**src/rtl/icache_refill.sv**
```systemverilog
// icache_refill
//   Refill and flush writer for the two-way instruction cache arrays.
//   It takes a miss (index, tag, victim way) and first invalidates the victim
//   tag. It then fetches the line as two half-line beats and writes each beat
//   straight into the data RAM. Last, it writes the victim tag, which is valid
//   only when the fill was clean. It also runs a whole-cache invalidate walk.
//
// Ports
//   clk, rst_n                 clock, asynchronous active-low reset
//   req_*                      miss request (valid/ready, index, tag, way)
//   flush_req / flush_done     level flush request / walk-complete pulse
//   mem_req_*                  line fetch request to the next level
//   mem_rsp_*                  beat stream from the next level
//   tagram_en, tag_array*_wr_en, tag_addr, tag_din       tag RAM write port
//   dataram_en, *_data_array_wr_en, data_addr, data_din  data RAM write port
//   done_*                     refill completion pulse and its attributes
module icache_refill #(
  parameter int INDEX_W = 6,
  parameter int TAG_W   = 20,
  parameter int LINE_W  = 256
) (
  input  logic                     clk,
  input  logic                     rst_n,
  // miss request
  input  logic                     req_vld,
  output logic                     req_rdy,
  input  logic [INDEX_W-1:0]       req_index,
  input  logic [TAG_W-1:0]         req_tag,
  input  logic                     req_way,
  // flush
  input  logic                     flush_req,
  output logic                     flush_done,
  // next-level fetch
  output logic                     mem_req_vld,
  input  logic                     mem_req_rdy,
  output logic [TAG_W+INDEX_W-1:0] mem_req_addr,
  input  logic                     mem_rsp_vld,
  output logic                     mem_rsp_rdy,
  input  logic [LINE_W/2-1:0]      mem_rsp_data,
  input  logic                     mem_rsp_last,
  input  logic                     mem_rsp_err,
  // tag RAM write port
  output logic                     tagram_en,
  output logic                     tag_arrayA_wr_en,
  output logic                     tag_arrayB_wr_en,
  output logic [INDEX_W-1:0]       tag_addr,
  output logic [TAG_W:0]           tag_din,
  // data RAM write port
  output logic                     dataram_en,
  output logic                     A_data_array_wr_en,
  output logic                     B_data_array_wr_en,
  output logic [INDEX_W:0]         data_addr,
  output logic [LINE_W/2-1:0]      data_din,
  // completion
  output logic                     done_vld,
  output logic                     done_err,
  output logic [INDEX_W-1:0]       done_index,
  output logic                     done_way
);

  typedef enum logic [2:0] {
    S_IDLE, S_FLUSH, S_INV, S_MREQ, S_FILL, S_TAGWR
  } state_t;

  state_t               r_state;
  logic [INDEX_W-1:0]   r_cnt;     // flush walk address
  logic [INDEX_W-1:0]   r_index;
  logic [TAG_W-1:0]     r_tag;
  logic                 r_way;
  logic [1:0]           r_beat;    // saturates at 2
  logic                 r_err;

  logic                 w_beat_err;
  logic                 w_beat_hs;
  logic                 w_beat_wr;

  // A beat is bad if it is flagged, if beat 0 claims to be last, or if any
  // later beat is not last (the line is exactly two beats).
  assign w_beat_err = mem_rsp_err
                    | (mem_rsp_last  && (r_beat == 2'd0))
                    | (!mem_rsp_last && (r_beat != 2'd0));
  assign w_beat_hs  = (r_state == S_FILL) && mem_rsp_vld;
  // Beats past the second are accepted but never reach the data RAM.
  assign w_beat_wr  = w_beat_hs && (r_beat != 2'd2);

  always_ff @(posedge clk or negedge rst_n) begin
    if (!rst_n) begin
      r_state <= S_IDLE;
      r_cnt   <= '0;
      r_index <= '0;
      r_tag   <= '0;
      r_way   <= 1'b0;
      r_beat  <= 2'd0;
      r_err   <= 1'b0;
    end else begin
      case (r_state)
        S_IDLE: begin
          if (flush_req) begin
            r_cnt   <= '0;
            r_state <= S_FLUSH;
          end else if (req_vld) begin
            r_index <= req_index;
            r_tag   <= req_tag;
            r_way   <= req_way;
            r_beat  <= 2'd0;
            r_err   <= 1'b0;
            r_state <= S_INV;
          end
        end
        S_FLUSH: begin
          r_cnt <= r_cnt + 1'b1;   // wraps back to 0 on the final set
          if (&r_cnt) r_state <= S_IDLE;
        end
        S_INV:   r_state <= S_MREQ;
        S_MREQ:  if (mem_req_rdy) r_state <= S_FILL;
        S_FILL: begin
          if (mem_rsp_vld) begin
            if (r_beat != 2'd2) r_beat <= r_beat + 2'd1;
            r_err <= r_err | w_beat_err;
            if (mem_rsp_last) r_state <= S_TAGWR;
          end
        end
        S_TAGWR: r_state <= S_IDLE;
        default: r_state <= S_IDLE;
      endcase
    end
  end

  always_comb begin
    req_rdy            = 1'b0;
    flush_done         = 1'b0;
    mem_req_vld        = 1'b0;
    mem_req_addr       = '0;
    mem_rsp_rdy        = 1'b0;
    tagram_en          = 1'b0;
    tag_arrayA_wr_en   = 1'b0;
    tag_arrayB_wr_en   = 1'b0;
    tag_addr           = '0;
    tag_din            = '0;
    dataram_en         = 1'b0;
    A_data_array_wr_en = 1'b0;
    B_data_array_wr_en = 1'b0;
    data_addr          = '0;
    data_din           = '0;
    done_vld           = 1'b0;
    done_err           = 1'b0;
    done_index         = '0;
    done_way           = 1'b0;
    case (r_state)
      S_IDLE: req_rdy = ~flush_req;
      S_FLUSH: begin
        tagram_en        = 1'b1;
        tag_arrayA_wr_en = 1'b1;
        tag_arrayB_wr_en = 1'b1;
        tag_addr         = r_cnt;
        flush_done       = &r_cnt;
      end
      S_INV: begin
        // Victim goes invalid before any data lands, so an abort at any
        // later point never exposes a valid tag over a partial line.
        tagram_en        = 1'b1;
        tag_arrayA_wr_en = ~r_way;
        tag_arrayB_wr_en = r_way;
        tag_addr         = r_index;
      end
      S_MREQ: begin
        mem_req_vld  = 1'b1;
        mem_req_addr = {r_tag, r_index};
      end
      S_FILL: begin
        mem_rsp_rdy = 1'b1;
        if (w_beat_wr) begin
          dataram_en         = 1'b1;
          A_data_array_wr_en = ~r_way;
          B_data_array_wr_en = r_way;
          data_addr          = {r_index, r_beat[0]};
          data_din           = mem_rsp_data;
        end
      end
      S_TAGWR: begin
        tagram_en        = 1'b1;
        tag_arrayA_wr_en = ~r_way;
        tag_arrayB_wr_en = r_way;
        tag_addr         = r_index;
        tag_din          = {~r_err, r_tag};
        done_vld         = 1'b1;
        done_err         = r_err;
        done_index       = r_index;
        done_way         = r_way;
      end
      default: ;
    endcase
  end

endmodule

```
**config.mk**
```make
export PLATFORM = asap7
export DESIGN_NAME = icache_refill
export DESIGN_NICKNAME = d
export VERILOG_FILES = /design/src/rtl/icache_refill.sv
export SDC_FILE = /design/constraint.sdc
export NUM_CORES = 1
export LEC_CHECK = 0
export BUFFER_PORTS_ARGS = -buffer_cell BUFx2_ASAP7_75t_R
export CAP_MARGIN = 40
export CORE_UTILIZATION = 41
export CORNER = WC
export DETAILED_ROUTE_END_ITERATION = 10
export GPL_ROUTABILITY_DRIVEN = 0
export PLACE_DENSITY = 0.83
export SLEW_MARGIN = 15
export SYNTH_ARGS = -nofsm -noshare
export SYNTH_HDL_FRONTEND = slang
export SYNTH_SLANG_ARGS = --single-unit
```
**constraint.sdc**
```tcl
# times in ps, capacitances in fF
create_clock -name clk -period 524 [get_ports clk]
set_clock_uncertainty 5 [all_clocks]
set_input_delay 52.4 -clock clk [delete_from_list [all_inputs] [get_ports clk]]
set_output_delay 52.4 -clock clk [all_outputs]
set_load 3 [all_outputs]
```
# After elaboration in Yosys (flattened, before gate mapping)
# Cells that the tools add are included.
[totals]
ff_bits = 39
latch_bits = 0
ramBits = 0
romBits = 0
in_bits = 163
n_memories = 0
[classes]
addsub = 2
mul = 0
div = 0
magnitude_cmp = 0
eq_ne = 15
n_shift = 0
mux = 42
bitwise_logic = 6
reduce_logical = 18
[ops]
columns = ["operator", "n"]
rows = [
  ["2-to-1 mux 128 bit", 2],
  ["2-to-1 mux 26 bit", 1],
  ["case mux 6 bit (2 select lines)", 2],
  ["2-to-1 mux 21 bit", 1],
  ["2-to-1 mux 3 bit", 6],
  ["2-to-1 mux 1 bit", 17],
  ["inequality test 2 bit, second input constant", 8],
  ["case mux 3 bit (5 select lines)", 1],
  ["2-to-1 mux 7 bit", 2],
  ["2-to-1 mux 6 bit", 2],
  ["AND reduction 5 bit", 2],
  ["2-to-1 mux 2 bit", 4],
  ["adder 6 x 1 -> 6 bit, second input constant", 1],
  ["equality test 3 x 2 -> 1 bit, second input constant", 2],
  ["equality test 3 bit, second input constant", 2],
  ["case mux 1 bit (2 select lines)", 3],
  ["AND reduction 6 bit", 1],
  ["nonzero test 2 bit", 3],
  ["logical AND 1 bit", 4],
  ["case mux 2 bit (2 select lines)", 1],
  ["AND reduction 4 bit", 1],
  ["equality test 3 x 1 -> 1 bit, second input constant", 1],
  ["zero test 3 bit", 1],
  ["inequality test 3 bit, second input constant", 1],
  ["other kinds (10)", 14],
]

# Longest topological paths before layout
[depth]
depth_word = 7
mapped_depth = 8

# Least setup slack after synthesis
# Ideal clock, no wire load.
[synth_timing]
kind = "flip-flop to output port"
startpoint = "reg r_state[2]"
endpoint = "out data_din[118]"
arrival_ps = 401.0
required_ps = 466.6
slack_ps = 65.6
path_stages_with_launch = 9
path_cell_list = "DFFASRHQNx1 -> BUFx12f -> INVx5 -> AND4x2 -> OAI21x1 -> INVx5 -> BUFx12f -> BUFx12f -> AND2x4"
[synth_between]
elab_chain_cells = 5
[synth_rtl]
columns = ["element", "line_no", "source"]
rows = [
  ["start: declaration", "65", "state_t r_state;"],
  ["start signal: assignment", "88", "r_state <= S_IDLE;"],
  ["start signal: assignment", "100", "r_state <= S_FLUSH;"],
  ["start signal: assignment", "107", "r_state <= S_INV;"],
  ["equality test 3 bit (*)", "82, 149", ""],
  ["logical AND 1 bit", "82", "assign w_beat_hs = (r_state == S_FILL) && mem_rsp_vld;"],
  ["logical AND 1 bit", "84", "assign w_beat_wr = w_beat_hs && (r_beat != 2'd2);"],
  ["2-to-1 mux 128 bit", "172", "if (w_beat_wr) begin"],
  ["2-to-1 mux 128 bit (*)", "149", "case (r_state)"],
  ["end: declaration", "53", "output logic [LINE_W/2-1:0] data_din,"],
]
# Every way passes the cells marked *; elsewhere a longest branch is shown, timed or not.

# Worst setup path in the final report
[layout_timing]
startpoint = "reg r_state[2]"
endpoint = "out data_din[75]"
# The elaborated chain is that of the path after synthesis.

==> flow_summary_export.csv <==
group,metric,value,unit
status,status,"finished, violations left",
status,violations,"negative setup slack",
route,drtIter0Drc,107,
clock_tree,clkTransAtPathRegs,38,ps
logic_synthesis,synth-seq-cells,39,
worst_setup_path,slowest_stage,"DFFASRHQNx1",
clock_tree,cts_made_buffers,5,
cells_and_area,fillers,643,
worst_setup_path,rrSetupSlack,101,ps
pwr,power_leakage,1870,nW
worst_setup_path,r2r_end,"r_tag[12]",
clock_tree,cts.sinks,39,
timing,holdWs,1.86,ps
clock_tree,clk_latency,82,ps
logic_synthesis,synth_area,54.1,um^2
worst_setup_path,path_depth,8,
cells_and_area,n_antenna_cell,0,
route,drt_wl_total,2280,um
placement,hpwl,1770,um
placement,port-buffer-count,369,
timing,setup_violations,6,
worst_setup_path,critPathMaxFanout,8,
placement,post-place-ws,32.0,ps
route,ant_nets,0,
global_route,grt_max_degree,55,
worst_setup_path,cp.arrival,468,ps
global_route,grt-ovfl-total,0,
global_route,grt_first_pass_wirelength,3050,um
floorplanning,die_x,13.5,um
timing,rsz0062_at_grt,"true",
flow_run,drv_cap,0,
route,vias,5797,
pwr,powerDensity,5320,nW/um^2
route,via_per_inst,6.25,
route,dr.pass1.iters,4,
clock_tree,cts_tree,"done",
floorplanning,core,130,um^2
worst_setup_path,worstPathRequired,467,ps
route,wire_per_inst,2.46,um
worst_setup_path,path_common_cell,"BUFx12f",
worst_setup_path,cp-start-kind,"flip-flop",
timing,maxSlewViolCount,0,
pwr,p_seq_share,32.6,%
global_route,grt_pass1_vias,5544,
clock_tree,cts_root_buf,"BUFx4",
cells_and_area,syn2layout_area_growth,69.6,%
cells_and_area,layout.area.seq,14.8,um^2
timing,clock.fmax,1900,MHz
worst_setup_path,critPathLaunch,"r_state[2]",
floorplanning,ioPinCount,370,
pwr,power.share.combinational,58.2,%
worst_setup_path,reg2reg_from,"r_state[0]",
logic_synthesis,synth_cell_types,29,
floorplanning,die_y,13.5,um
worst_setup_path,slowest_delay,119,ps
worst_setup_path,worstPathCellList,"INVx5 > AND4x2 > OAI21x1 > INVx6 > BUFx12f > BUFx12f > AND2x4 > BUFx6f",
timing,max_slew_margin,27.8,%
worst_setup_path,crit_buf_inv,5,
min_path,hold_class,"primary input to async pin",
timing,hold_viol_final,0,
timing,period_share,100,%
timing,min_period,525,ps
worst_setup_path,critPathKind,"flip-flop to primary output",
worst_setup_path,setup.worst_path.end,"data_din[75]",
clock_tree,clk_path_buf_depth,2,
worst_setup_path,cp-end-kind,"primary output",
cells_and_area,multi_input_area,33.9,um^2
route,drc_errors,0,
pwr,netSwitchingPower,217,uW
pwr,finalPower,488,uW
logic_synthesis,synth_warnings,1,
floorplanning,fp.dieArea,182,um^2
timing,fin_ws,-1.43,ps
floorplanning,fp-row-count,42,
timing,worst_pin_slew,231,ps
worst_setup_path,r2r_cells,5,
worst_setup_path,cp_top_family,"buffers and inverters",
logic_synthesis,syn_inst,410,
clock_tree,h-tree-depth,2,
logic_synthesis,ys_seq_area_share,27.3,%
floorplanning,start_util,41.6,%
logic_synthesis,synth_area_per_cell,0.132,um^2
cells_and_area,final_nets,1005,
pwr,p_int,270,uW
pwr,p_clk_share,9.2,%
global_route,grtUsageTotal,13.6,%
pwr,ir_worst_vdd,0.00197,V
cells_and_area,layout-drive-gt1-share,69.5,%
pwr,p_sw_share,44.4,%
worst register-to-register path: stages, from the launching register on:
cell and delay (ps):
DFFASRHQNx1 96, BUFx2 66, AND5x1 73, BUFx5 84, NOR2x1 54, AO21x1 40
layout by cell type (no fill, tap or decap), types with 2 or more instances in the layout:
master	instances
TIEHIx1	39
OR4x1	4
INVx5	2
OR3x1	5
INVx1	17
NOR2x1	88
OA211x2	3
AO32x1	2
NAND2x1	4
BUFx4f	10
BUFx6f	46
BUFx2	297
AND2x2	39
BUFx4	5
INVx6	2
BUFx12f	5
DFFASRHQNx1	39
BUFx5	3
AO21x1	42
AND2x4	98
BUFx3	63
INVx4	2
OA21x2	3
INVx2	2
OAI22x1	6
AND3x1	6
cell usage after synthesis:
cell / number / area, um^2
OA22x2: 1 / 0.146
INVx2: 1 / 0.0583
AND2x4: 89 / 13.0
AO32x1: 2 / 0.233
NAND2x1: 4 / 0.350
OA21x2: 3 / 0.306
NOR2x1: 89 / 7.79
AND3x1: 6 / 0.525
AND5x1: 1 / 0.117
XNOR2x2: 1 / 0.160
BUFx3: 2 / 0.175
OAI21x1: 1 / 0.117
OR2x2: 1 / 0.0875
OR3x1: 5 / 0.437
AND4x2: 1 / 0.117
BUFx2: 26 / 1.90
TIEHIx1: 1 / 0.0437
AND4x1: 1 / 0.102
BUFx12f: 11 / 2.89
INVx5: 2 / 0.204
AO221x1: 1 / 0.146
OAI22x1: 6 / 0.875
AND2x2: 48 / 4.20
OA211x2: 3 / 0.350
OR5x1: 1 / 0.117
DFFASRHQNx1: 39 / 14.8
OR4x1: 4 / 0.408
AO21x1: 42 / 3.67
INVx1: 18 / 0.787
stage by stage:
step | instance area, um^2 | util [%] | cells | setup TNS, ps
floorplan | 55.7 | - | 448 | 0
global placement | 81.5 | 62.8 | 876 | 0
detailed placement | 81.5 | 62.8 | 876 | 0
CTS | 87.0 | 67.0 | 925 | -406
global route | 91.7 | 70.6 | 927 | -823
finish | 91.7 | 70.6 | 927 | -3.33
flip-flops by register name, indices dropped and copies added (netlist names):
| register | flops |
|---|---|
| r_tag | 20 |
| r_cnt | 6 |
| r_index | 6 |
| r_state | 3 |
| r_beat | 2 |
| r_err | 1 |
| r_way | 1 |
metal layers:
metal,GRT usage (%),routed length (um),vias to the layer above
M4,8.37,371,231
M1,-,-,2097
M7,0,0,-
M3,25.4,977,614
M5,9.35,268,4
M2,24.8,659,2847
M6,0,0,4
area by class of cell:
cell class / instances / share of cell area (%)
Sequential cell: 39 / 16.1
Tie cell: 39 / 1.86
Timing Repair inverter: 2 / 0.223
Clock inverter: 2 / 0.207
Multi-Input combinational cell: 310 / 37.0
Tap cell: 84 / 2.67
Inverter: 21 / 1.18
Clock buffer: 6 / 0.747
Timing Repair Buffer: 424 / 40.0
worst min path at each step:
stage / slack [ps] / cells after the start / startpoint / endpoint
finish: 2 / 1 / rst_n / r_index[1]
global route: 7 / 1 / rst_n / r_index[3]
global placement: 84 / 2 / req_tag[3] / r_tag[3]
floorplan: 19 / 0 / rst_n / r_beat[0]
detailed placement: 84 / 2 / req_tag[8] / r_tag[8]
CTS: 0.4 / 2 / mem_rsp_vld / r_beat[0]
power by group through the flow:
stage	Combinational, mW	Sequential [mW]	Clock [mW]
2_1_floorplan	0.215	0.144	0
3_3_place_gp	0.259	0.160	0
3_5_place_dp	0.261	0.160	0
4_1_cts	0.275	0.159	0.0453
5_1_grt	0.296	0.162	0.0480
6_report	0.284	0.159	0.0448
logic make-up (layout without fill, tap and decap cells):
family | count (synthesis) | after routing | synth area share (%)
AO/OA/AOI/OAI | 59 | 59 | 10.8
other | 1 | 39 | 0.0809
XOR/XNOR | 1 | 1 | 0.297
AND/OR/NAND/NOR | 250 | 250 | 50.4
buffers and inverters | 60 | 455 | 11.1
flip-flops | 39 | 39 | 27.3
timing repair:
action / in CTS / in global routing
gates resized for setup: 39 / 205
hold buffers: 28 / 1
endpoints found under the setup margin: 142 / 144
setup buffers: 8 / 5
gates cloned: 5 / 2
hold endpoints to repair: 29 / 1
pin swaps: 0 / 20
Note: power is estimated with default switching activity, not from simulation.
